===== config.mk =====
export PLATFORM = ihp-sg13g2
export DESIGN_NAME = psone_pad_responder
export DESIGN_NICKNAME = d
export VERILOG_FILES = /design/src/rtl/psone_pad_responder.sv
export SDC_FILE = /design/constraint.sdc
export NUM_CORES = 1
export LEC_CHECK = 0
export ABC_AREA = 1
export BUFFER_PORTS_ARGS = -buffer_cell sg13g2_buf_4
export CAP_MARGIN = 20
export CELL_PAD_IN_SITES_DETAIL_PLACEMENT = 0
export CELL_PAD_IN_SITES_GLOBAL_PLACEMENT = 1
export CORE_MARGIN = 20
export CORE_UTILIZATION = 47
export DETAILED_ROUTE_END_ITERATION = 16
export PLACE_DENSITY = 0.93
export SYNTH_ARGS = -nofsm -noshare
export SYNTH_HDL_FRONTEND = slang
export SYNTH_SLANG_ARGS = --single-unit

===== constraint.sdc =====
create_clock -name iCLK -period 1.3 [get_ports iCLK]
set_input_delay 0.26 -clock iCLK [delete_from_list [all_inputs] [get_ports iCLK]]
set_output_delay 0.26 -clock iCLK [all_outputs]
set_load 0.1 [all_outputs]

===== src/rtl/psone_pad_responder.sv =====
// psone_pad_responder: digital-pad side of the PlayStation ATT/CLK/CMD/DAT/ACK link
module psone_pad_responder #(
  parameter logic [7:0] PAD_ID  = 8'h41,
  parameter int         ACK_DLY = 100,
  parameter int         ACK_LEN = 100
) (
  input  logic        iCLK,
  input  logic        iRESET,
  input  logic        iCS,
  input  logic        iSCK,
  input  logic        iMOSI,
  input  logic [15:0] iBUTTONS,
  output logic        oMISO,
  output logic        oACK,
  output logic        oFRAME_DONE,
  output logic        oERR
);
  localparam int TW = $clog2((ACK_DLY > ACK_LEN ? ACK_DLY : ACK_LEN) + 1);
  localparam logic [TW-1:0] DLY_END = TW'(ACK_DLY - 1);
  localparam logic [TW-1:0] LEN_END = TW'(ACK_LEN - 1);
  typedef enum logic [2:0] {IDLE, SHIFT, ACK_WAIT, ACK_LOW, IGNORE} state_t;
  state_t state, state_n;
  logic [1:0] cs_s, sck_s, mosi_s;
  logic cs_d, sck_d;
  logic [2:0] byte_cnt, byte_n, bit_cnt, bit_n;
  logic [7:0] rx, rx_n, tx, tx_n, rx_full, tx_next;
  logic [15:0] snap, snap_n;
  logic [TW-1:0] timer, timer_n;
  logic miso, miso_n, ack, ack_n, done, done_n, err, err_n;
  logic cs_fall, cs_rise, sck_fall, sck_rise, active, bad;
  // synchronizers are left unreset so a CS held low through reset never looks like a fresh falling edge
  always_ff @(posedge iCLK) begin
    cs_s   <= {cs_s[0], iCS};
    sck_s  <= {sck_s[0], iSCK};
    mosi_s <= {mosi_s[0], iMOSI};
    cs_d   <= cs_s[1];
    sck_d  <= sck_s[1];
  end
  assign cs_fall  = cs_d & ~cs_s[1];
  assign cs_rise  = ~cs_d & cs_s[1];
  assign sck_fall = sck_d & ~sck_s[1];
  assign sck_rise = ~sck_d & sck_s[1];
  assign active   = (state == SHIFT) || (state == ACK_WAIT) || (state == ACK_LOW);
  assign rx_full  = {mosi_s[1], rx[7:1]};
  assign bad      = (byte_cnt == 3'd0 && rx_full != 8'h01) || (byte_cnt == 3'd1 && rx_full != 8'h42);
  assign tx_next  = byte_cnt == 3'd0 ? PAD_ID : byte_cnt == 3'd1 ? 8'h5A :
                    byte_cnt == 3'd2 ? snap[7:0] : snap[15:8];
  // state and datapath register
  always_ff @(posedge iCLK) begin
    if (iRESET) begin
      state    <= IDLE;
      byte_cnt <= '0;
      bit_cnt  <= '0;
      rx       <= '0;
      tx       <= '0;
      snap     <= 16'hFFFF;
      timer    <= '0;
      miso     <= 1'b1;
      ack      <= 1'b1;
      done     <= 1'b0;
      err      <= 1'b0;
    end else begin
      state    <= state_n;
      byte_cnt <= byte_n;
      bit_cnt  <= bit_n;
      rx       <= rx_n;
      tx       <= tx_n;
      snap     <= snap_n;
      timer    <= timer_n;
      miso     <= miso_n;
      ack      <= ack_n;
      done     <= done_n;
      err      <= err_n;
    end
  end
  // next state: CS rise has priority, ACK timing runs alongside bit shifting of the following byte
  always_comb begin
    state_n = state;
    byte_n  = byte_cnt;
    bit_n   = bit_cnt;
    rx_n    = rx;
    tx_n    = tx;
    snap_n  = snap;
    timer_n = timer;
    miso_n  = miso;
    ack_n   = ack;
    done_n  = 1'b0;
    err_n   = 1'b0;
    if (cs_rise) begin
      state_n = IDLE;
      byte_n  = '0;
      bit_n   = '0;
      timer_n = '0;
      miso_n  = 1'b1;
      ack_n   = 1'b1;
    end else begin
      case (state)
        IDLE: if (cs_fall) begin
          state_n = SHIFT;
          snap_n  = ~iBUTTONS;
          byte_n  = '0;
          bit_n   = '0;
          tx_n    = 8'hFF;
          miso_n  = 1'b1;
        end
        ACK_WAIT: begin
          timer_n = timer + TW'(1);
          if (timer == DLY_END) begin
            state_n = ACK_LOW;
            timer_n = '0;
            ack_n   = 1'b0;
          end
        end
        ACK_LOW: begin
          timer_n = timer + TW'(1);
          if (timer == LEN_END) begin
            state_n = SHIFT;
            timer_n = '0;
            ack_n   = 1'b1;
          end
        end
        default: ;
      endcase
      if (active && sck_fall) miso_n = tx[bit_cnt];
      if (active && sck_rise) begin
        rx_n  = rx_full;
        bit_n = bit_cnt + 3'd1;
        if (bit_cnt == 3'd7) begin
          byte_n  = byte_cnt + 3'd1;
          timer_n = '0;
          ack_n   = 1'b1;
          if (bad || byte_cnt >= 3'd4) begin
            state_n = IGNORE;
            miso_n  = 1'b1;
            err_n   = bad;
            done_n  = ~bad;
          end else begin
            state_n = ACK_WAIT;
            tx_n    = tx_next;
            miso_n  = tx_next[0];
          end
        end
      end
    end
  end
  assign oMISO       = miso;
  assign oACK        = ack;
  assign oFRAME_DONE = done;
  assign oERR        = err;
endmodule

==> impl_metrics.ini, run 1 <==
[detailed_routing]
dr.pass1.iters = 4
wire_per_inst_um = 18.4
drt_wl_total_um = 7840
detail_route.vias_per_cell = 5.31
first_iter_violations = 94
num_vias = 2260
post-route-drc-count = 0
antenna_left = 0

[sta]
hold_violations = 0
timing.final.max_slew_violations = 0
layout_min_cycle_time_ns = 1.18
fmax_mhz = 850
skew_ns = 0.00267
rsz0062_at_grt = false
fin_setup_tns_ns = 0
finalSetupViolations = 0
drv_fanout = 1
worst_pin_slew_ns = 0.200
slew_headroom = 0.920
min_period_over_period = 0.905

[yosys]
synth.area.top_cells = dfrbpq_1 (58%), o21ai_1 (8.5%), a21oi_1 (7.6%), nand2_1 (4.8%), inv_1 (4.3%)
synth_area_leader_cell = dfrbpq_1
synth.most_common_cell = dfrbpq_1
syn-cell-area_mm2 = 0.00502
synth_common_cells = dfrbpq_1 (59), o21ai_1 (47), a21oi_1 (42)
yosysWarningCount = 1
yosysUniqueCellTypes = 28
yosysTopAreaCellShare = 0.576
ys_seq_elements = 59
synth-main-ff-cell = dfrbpq_1
synthCells = 313
yosysSeqAreaShare = 0.576
syn_area_per_cell_um2 = 16.0

[pwr]
p_total_uw = 4100
peakVddDrop_mv = 8.18
p_per_area_mw_per_mm2 = 654
power_leakage_uw = 0.270

[setup_path]
worstSetupPathType = flop to flop
reg2reg_depth = 9
crit_cells = 9
crit_slowest_cell = dfrbpq_1
cpMostUsedCell = nor2_2
cp-end-kind = flop
cp_cell_sequence = nor2_2 > nor2_2 > nand3_1 > nor2_2 > nand3_1 > buf_2 > nand2_2 > nand2_2 > a21oi_1
startpoint_type = flop
cpLargestDelayFamily = simple AND/OR/NAND/NOR gates
slowest_delay_ns = 0.23
crit_buf_inv = 1
crit_fanout = 8
crit_arrival_ns = 1.38
cp.required_ns = 1.50

[clock_network]
clkSinkCount = 59
clk_latency_ns = 0.33
cts-root-buf = buf_4
clk_pin_slew_ns = 0.03
ctsLongestPathBuffers = 2
cts_tree = done
numCtsBuffers = 17
htree_num_levels = 4

[global_routing]
grt_start_max_net_pins = 17
grt_busiest_layer = Metal2
track_usage = 0.0584
grt_use_metal2 = 0.143
grt_pass1_vias = 2280
overflow = 0
antenna_found_initial = 0
use_metal3 = 0.0955
grt_use_metal4 = 0
grt_pass1_wl_um = 13000

[die]
core_area_mm2 = 0.0101
dieWidth_um = 143
row_count = 26
start_util = 0.497
die_area_mm2 = 0.0205
die_h_um = 143
tap_cells = 0
ios = 25

[placed_design]
dpl.hpwl_um = 6050
io_buffers = 24
gpl.final_weighted_congestion = 0.501
placed_cells = 400

[final_layout]
fillerInstances = 541
antenna_cells = 0
instances_no_fill = 426
drive_gt1_frac = 0.148
postLayoutCoreUtil = 0.622
fin_nets = 444
areaGrowthSynthToFinish_pct = 25.1

[min_path]
holdPathStages = 2
hold_path.class = input pin to flop

[run]
cap_violations = 0

[status]
status = complete, but fails checks
violations = fanout limit
final timing paths:
| path | startpoint | end | slack, ns |
|---|---|---|---|
| setup / recovery | state[1] | tx[1] | 0.12 |
| hold / removal | iBUTTONS[15] | snap[15] | 0.08 |
| setup reg to reg | state[1] | tx[1] | 0.12 |
| hold reg to reg | cs_s[0] | cs_s[1] | 0.19 |
worst reg2reg max path, delay by kind of cell, from the launching register on:
kind                   cells  stage delay (ns)
buffers and inverters      1             0.13
DFF                        1             0.23
AOI/OAI and AO/OA          1             0.10
and+or+nand+nor            7             0.59
through the flow:
stage | setup WS [ns] | cell area (um^2) | hold WS, ns
after CTS | 0.0694 | 6230 | 0.00423
after global routing | 0.0200 | 6280 | 0.0495
after detailed placement | 0.0946 | 5800 | 0.187
after floorplan | 0.280 | 5440 | 0.184
final | 0.123 | 6280 | 0.0798
after global placement | 0.165 | 5800 | 0.185
routing by layer:
metal   vias up  routed length, um
Metal1     1251                  -
Metal2      972               4260
Metal3       37               3440
Metal4        0                137
Metal5        -                  0
final cells by class:
cell class	count	area (um^2)	share of cell area
multi-input cells	201	1790	0.285
inverters	43	240	0.0382
clock buffers	17	392	0.0624
clock inverters	5	27.2	0.00434
repair buffers	42	512	0.0815
flip-flops and latches	59	2890	0.461
tie cells	59	428	0.0682
cells by family (layout without fill, tap and decap cells):
group | after synthesis | after routing | share of synthesized area
and+or+nand+nor | 104 | 104 | 0.175
AOI/OAI and AO/OA | 95 | 95 | 0.176
DFF | 59 | 59 | 0.576
buffers and inverters | 52 | 107 | 0.0658
xor gates and xnor gates | 2 | 2 | 0.00579
other | 1 | 59 | 0.00145
where the power goes:
group / internal (uW) / switching, uW
Sequential: 2470 / 20.5
Clock: 937 / 508
Combinational: 68.9 / 101
sequential cells by signal, summed over array words and instances (netlist names), 2 cells and up:
name / cells
cs_s: 2
tx: 8
bit_cnt: 3
timer: 7
sck_s: 2
byte_cnt: 3
state: 3
rx: 7
mosi_s: 2
snap: 16
timing repair:
item,4_1_cts,5_1_grt
endpoints found under the setup margin,0,7
setup buffers,0,1
hold endpoints to repair,1,2
gates resized for setup,0,1
hold buffers,1,2
cell usage in the layout (no fill, tap or decap), types with 2 or more instances in the layout:
cell type and instances:
nor2_2 6, dfrbpq_1 59, dlygate4sd3_1 3, buf_8 16, a22oi_1 3, a21oi_1 42, o21ai_1 47, nand2_1 33
nand4_1 2, nand3_1 9, a221oi_1 2, nand2_2 8, tiehi 59, nor3_1 11, buf_4 25, inv_1 45
buf_1 12, buf_2 3, nor2b_1 3, nor2_1 27, inv_2 3
No activity file was read; power rests on OpenSTA's default activity.
==> inputs of run 2 (changes only) <==
Settings changed: BUFFER_PORTS_ARGS -buffer_cell sg13g2_buf_4 to -buffer_cell sg13g2_buf_2, CORE_MARGIN 20 to not set, GPL_TIMING_DRIVEN set to 0.
==> run 2 against run 1 <==
  * The run still ends with fanout limit unresolved
  * Sequential share of layout area rose by 0.47 points
  * Setup slack worse by 0.011 ns
  * Flip-flop and latch count unchanged
  * Clock power barely moved
  * Design area fell by 0.90%
  * Power barely moved
  * Clock-buffer cell count unchanged
  * Global-route usage is 0.47 points higher
  * Clock skew up 0.0017 ns
==> impl_metrics.ini, run 2 (synthesis results as in run 1) <==
[status]
status = complete, but fails checks
violations = fanout limit

[final_layout]
largest_reg_flops = 16
postLayoutCoreUtil = 0.616
mostFrequentLayoutCell = tiehi
final_area_mm2 = 0.00622
mostFrequentLayoutCells = tiehi (59), dfrbpq_1 (57), o21ai_1 (47)
drive_gt1_frac = 0.165
fin_nets = 448
fillerInstances = 540
antenna_cells = 0
instances_no_fill = 430
top_register = snap
reg.largest.list = snap: 16 flops, tx: 8 flops
areaGrowthSynthToFinish_pct = 24.0

[global_routing]
grt_pass1_wl_um = 13500
grt_pass1_vias = 2333
antenna_found_initial = 0
track_usage = 0.0631
overflow = 0
grt_start_max_net_pins = 17

[sta]
whs_ns = 0.0672
worst_pin_slew_ns = 0.215
skew_ns = 0.00435
min_period_over_period = 0.914
fmax_mhz = 842
slew_headroom = 0.914
finalSetupViolations = 0
drv_fanout = 1
hold_violations = 0
fin_setup_tns_ns = 0
timing.final.max_slew_violations = 0
layout_min_cycle_time_ns = 1.19

[setup_path]
worstSetupPathType = flop to flop
startpoint_type = flop
crit_buf_inv = 4
cp_cell_sequence = nor3_1 > nand2_1 > buf_8 > buf_2 > buf_1 > buf_2 > a21oi_1 > o21ai_1
crit_slowest_cell = dfrbpq_1
cpLargestDelayFamily = buffers and inverters
cpMostUsedCell = buf_2
cp-end-kind = flop
crit_fanout = 8
crit_arrival_ns = 1.40
cp.required_ns = 1.51
slowest_delay_ns = 0.21

[detailed_routing]
first_iter_violations = 122
dr.pass1.iters = 4
wl_metal2_um = 4480
detail_route.vias_per_cell = 5.19
wl_metal4_um = 47
num_vias = 2230
antenna_left = 0
post-route-drc-count = 0
drt_wl_total_um = 8000
wire_per_inst_um = 18.6
wl_metal3_um = 3460

[die]
core_area_mm2 = 0.0101
start_util = 0.497
row_count = 26
die_area_mm2 = 0.0191
dieWidth_um = 138
ios = 25
die_h_um = 138
tap_cells = 0

[clock_network]
cts-root-buf = buf_4
ctsLongestPathBuffers = 2
htree_num_levels = 4
numCtsBuffers = 17
cts_tree = done
clk_pin_slew_ns = 0.03
clk_latency_ns = 0.33
clkSinkCount = 59

[placed_design]
io_buffers = 23
placed_cells = 404
dpl.hpwl_um = 6220
place_area_mm2 = 0.00572
gpl.final_weighted_congestion = 0.496

[run]
cap_violations = 0

[pwr]
peakVddDrop_mv = 5.21
p_per_area_mw_per_mm2 = 660
power_leakage_uw = 0.273

[min_path]
hold_path.class = input pin to flop
-- run 2: cell count changes in the layout (fill, tap and decap cells not counted) --
cell / previous run / this run
buf_2: 3 / 28
buf_4: 25 / 4
dfrbpq_1: 59 / 57
dfrbpq_2: 0 / 2
buf_1: 12 / 11
buf_8: 16 / 17
inv_1: 45 / 44
inv_2: 3 / 4
-- run 2: metrics by stage --
| step | total power (uW) | worst slack, ns |
|---|---|---|
| after global routing | 4260 | -0.0141 |
| final | 4100 | 0.112 |
| after global placement | 2660 | 0.0533 |
| after detailed placement | 2670 | -0.0475 |
| after floorplan | 2610 | 0.280 |
| after CTS | 4130 | 0.00671 |
-- run 2: repair_timing --
| item | 4_1_cts | 5_1_grt |
|---|---|---|
| hold endpoints to repair | 0 | 3 |
| setup endpoints to repair | 3 | 31 |
| setup buffers | 0 | 1 |
| hold buffers | 0 | 3 |
| gates resized for setup | 1 | 8 |
-- run 2: layout make-up --
type / instances / area (um^2) / share of cell area
Tie cell: 59 / 428 / 0.0688
Timing Repair Buffer: 37 / 359 / 0.0578
Inverter: 43 / 241 / 0.0388
Buffer: 9 / 90.7 / 0.0146
Clock buffer: 17 / 392 / 0.0630
Clock inverter: 5 / 27.2 / 0.00438
Multi-Input combinational cell: 201 / 1790 / 0.287
Sequential cell: 59 / 2890 / 0.465
-- run 2: per-layer routing --
layer | part of all wire | track usage
Metal2 | 0.56 | 0.162
Metal3 | 0.43 | 0.0980
Metal4 | 0.0059 | 0
Metal5 | 0.00075 | 0
-- run 2: power by group --
group / internal [uW] / total, uW / switching (uW)
combinational: 62.9 / 167 / 104
clock: 936 / 1450 / 510
sequential: 2470 / 2490 / 20.9
-- run 2: worst paths after layout --
kind | start | slack, ns | cells after the start | end
worst max-delay path | state[2] | 0.11 | 8 | snap[4]
worst min-delay path | iBUTTONS[11] | 0.07 | 2 | snap[11]
worst max register to register | state[2] | 0.11 | 8 | snap[4]
worst min register to register | sck_s[0] | 0.19 | 0 | sck_s[1]
-- run 2: worst reg2reg max path, stage by stage (launching register included) --
cell	delay [ns]
dfrbpq_1	0.21
nor3_1	0.13
nand2_1	0.11
buf_8	0.10
buf_2	0.12
buf_1	0.11
buf_2	0.13
a21oi_1	0.09
o21ai_1	0.06
==> inputs of run 3 (changes only) <==
--- a/config.mk
+++ b/config.mk
@@ -7,3 +7,2 @@
 export LEC_CHECK = 0
-export ABC_AREA = 1
 export BUFFER_PORTS_ARGS = -buffer_cell sg13g2_buf_2
@@ -12,6 +11,6 @@
 export CELL_PAD_IN_SITES_GLOBAL_PLACEMENT = 1
-export CORE_UTILIZATION = 47
+export CORE_UTILIZATION = 43
 export DETAILED_ROUTE_END_ITERATION = 16
 export GPL_TIMING_DRIVEN = 0
-export PLACE_DENSITY = 0.93
+export PLACE_DENSITY = 0.89
 export SYNTH_ARGS = -nofsm -noshare
==> constraint.sdc (replaced) <==
create_clock -name iCLK -period 1 [get_ports iCLK]
set_input_delay 0.1 -clock iCLK [delete_from_list [all_inputs] [get_ports iCLK]]
set_output_delay 0.1 -clock iCLK [all_outputs]
set_load 0.1 [all_outputs]
==> run 3 against run 2 <==
  * The flow finishes with violations (fanout limit, setup timing)
  * Clock-buffer cell count is the same
  * Clock power grew 31%
  * Die area grew 7.4%
  * Synthesized area grew 0.65%
  * Global-route usage grew 1.2 points
  * Final cell count grew 7.4%
  * Maximum frequency shrank 1.4%
  * First-iteration DRC count grew 80%
  * Via count grew 16%
  * Register-to-register slack lost 0.32 ns
  * Critical path type unchanged
  * Critical endpoint is now tx[5]
  * Largest cell class unchanged
  * Highest routed layer is now Metal4
==> impl_metrics.ini, run 3 <==
[die]
die_h_um = 143
die_area_mm2 = 0.0205
core_area_mm2 = 0.0114
start_util = 0.442
row_count = 28
tap_cells = 0
dieWidth_um = 143
ios = 25

[detailed_routing]
dr.pass1.iters = 4
post-route-drc-count = 0
antenna_left = 0
num_vias = 2596
first_iter_violations = 219
drt_wl_total_um = 11100
wire_per_inst_um = 24.0
detail_route.vias_per_cell = 5.62

[final_layout]
fin_nets = 480
final_area_mm2 = 0.00756
fillerInstances = 503
areaGrowthSynthToFinish_pct = 49.8
top_register = snap
mostFrequentLayoutCell = tiehi
drive_gt1_frac = 0.312
largest_reg_flops = 16
antenna_cells = 0
reg.largest.list = snap: 16 flops, tx: 8 flops
mostFrequentLayoutCells = tiehi (59), dfrbpq_1 (51), buf_1 (41)

[sta]
skew_ns = 0.00713
finalWorstSetupSlack_ns = -0.205
layout_min_cycle_time_ns = 1.21
hold_violations = 0
worst_pin_slew_ns = 0.267
min_period_over_period = 1.21
fmax_mhz = 830
timing.final.max_slew_violations = 0
rsz0062_at_grt = true
fin_setup_tns_ns = -4.98
drv_fanout = 1
finalSetupViolations = 43
slew_headroom = 0.894

[yosys]
synth.most_common_cell = dfrbpq_1
syn-cell-area_mm2 = 0.00505
yosysTopAreaCellShare = 0.573
synthCells = 283
syn_area_per_cell_um2 = 17.8
synth.area.top_cells = dfrbpq_1 (57%), nand2_1 (5.5%), nand2b_1 (4.9%), o21ai_1 (4.1%), a221oi_1 (2.9%)
synth-main-ff-cell = dfrbpq_1
yosysWarningCount = 1
synth_area_leader_cell = dfrbpq_1
yosysUniqueCellTypes = 31
yosysSeqAreaShare = 0.573
ys_seq_elements = 59
synth_common_cells = dfrbpq_1 (59), nand2_1 (38), nand2b_1 (27)

[status]
violations = fanout limit, setup timing
status = complete, but fails checks

[pwr]
p_per_area_mw_per_mm2 = 729
power_leakage_uw = 0.312
p_total_uw = 5510
peakVddDrop_mv = 10.6

[clock_network]
clkSinkCount = 59
cts-root-buf = buf_4
htree_num_levels = 4
clk_latency_ns = 0.33
numCtsBuffers = 17
clk_pin_slew_ns = 0.03
ctsLongestPathBuffers = 2
cts_tree = done

[setup_path]
cpMostUsedCell = buf_1
cpLargestDelayFamily = buffers and inverters
cp.required_ns = 1.18
cp_cell_sequence = or2_1 > buf_1 > nor4_2 > buf_2 > buf_1 > a21oi_2 > a221oi_1
worstSetupPathType = flop to flop
crit_fanout = 8
crit_arrival_ns = 1.38
timing.rr.start = state[0]
r2r_slack_ns = -0.21
crit_buf_inv = 3
crit_slowest_cell = a221oi_1
cp-end-kind = flop
reg2reg_depth = 7
worstReg2RegEnd = tx[5]
startpoint_type = flop
slowest_delay_ns = 0.20

[min_path]
hold_path.class = input pin to flop
hold_start = iBUTTONS[12]
hold_end = snap[12]
holdPathStages = 4

[global_routing]
grt_pass1_wl_um = 16700
grt_use_metal2 = 0.206
use_metal3 = 0.104
antenna_found_initial = 0
grt_busiest_layer = Metal2
grt_start_max_net_pins = 17
grt_pass1_vias = 2587
track_usage = 0.0755
overflow = 0
grt_use_metal4 = 0.00500

[placed_design]
gpl.final_weighted_congestion = 0.479
place_area_mm2 = 0.00578
io_buffers = 23
dpl.hpwl_um = 6360

[run]
cap_violations = 0
==> run 3: changes by cell type in the layout (fill, tap and decap cells not counted), sizes merged, moves of 6 or more <==
cell / change
a221oi: +8
and2: +6
dlygate4sd3: +15
nor4: +7
o21ai: -24
inv: -29
buf: +54
nor2: -20
nand2b: +26
a21oi: -26
==> run 3: final cells by class <==
cell class	instances	area, um^2	share of cell area
inverters	14	79.8	0.0106
plain buffers	12	189	0.0250
multi-input cells	193	2190	0.290
clock inverters	5	27.2	0.00360
tie cells	59	428	0.0566
repair buffers	103	1350	0.178
flip-flops and latches	59	2900	0.384
clock buffers	17	392	0.0518
==> run 3: worst max path at each step <==
stage / slack (ns) / cells after the start / start / endpoint
3_5_place_dp: -0.59 / 8 / state[0] / state[0]
3_3_place_gp: -0.31 / 5 / rx[4] / tx[4]
2_1_floorplan: -0.10 / 6 / state[0] / tx[0]
4_1_cts: -0.17 / 6 / sck_s[1] / tx[5]
5_1_grt: -0.32 / 6 / cs_d / tx[5]
6_report: -0.21 / 7 / state[0] / tx[5]
==> run 3: cell families (layout without fill, tap and decap cells) <==
family | count (synthesis) | count (layout) | synth area share
xor gates and xnor gates | 7 | 7 | 0.0201
muxes | 5 | 5 | 0.0259
other | 1 | 59 | 0.00144
DFF | 59 | 59 | 0.573
AOI/OAI and AO/OA | 58 | 58 | 0.121
and+or+nand+nor | 123 | 123 | 0.212
buffers and inverters | 30 | 151 | 0.0471
==> run 3: per-stage QoR <==
| stage | std cells | util | setup slack (ns) | hold WS (ns) |
|---|---|---|---|---|
| global route | 462 | 0.661 | -0.316 | 0.0565 |
| finish | 462 | 0.661 | -0.205 | 0.0504 |
| CTS | 453 | 0.642 | -0.171 | 0.00806 |
| global placement | 364 | 0.498 | -0.312 | 0.184 |
| floorplan | 341 | - | -0.104 | 0.132 |
| detailed placement | 376 | 0.505 | -0.594 | 0.184 |
==> run 3: worst min-delay path, stage by stage <==
cell and delay, ns:
buf_2 0.06, nand2_1 0.05, o21ai_1 0.06, nand2b_1 0.07
==> run 3: routing by layer <==
layer   vias up  share of wire  routed length (um)
Metal5        -              0                   0
Metal4        0           0.10                1110
Metal3      125           0.36                3980
Metal2     1147           0.54                6000
Metal1     1324              -                   -
==> run 3: repair_timing <==
action / CTS / global route
endpoints found under the hold margin: 18 / 0
gates resized for setup: 88 / 35
setup endpoints to repair: 51 / 51
hold buffers: 18 / 0
pin swaps: 39 / 15
setup buffers: 42 / 14
==> run 3: power by group <==
part	internal [uW]	switching, uW
clock	1220	686
combinational	225	177
sequential	3180	23.7
total	4620	886
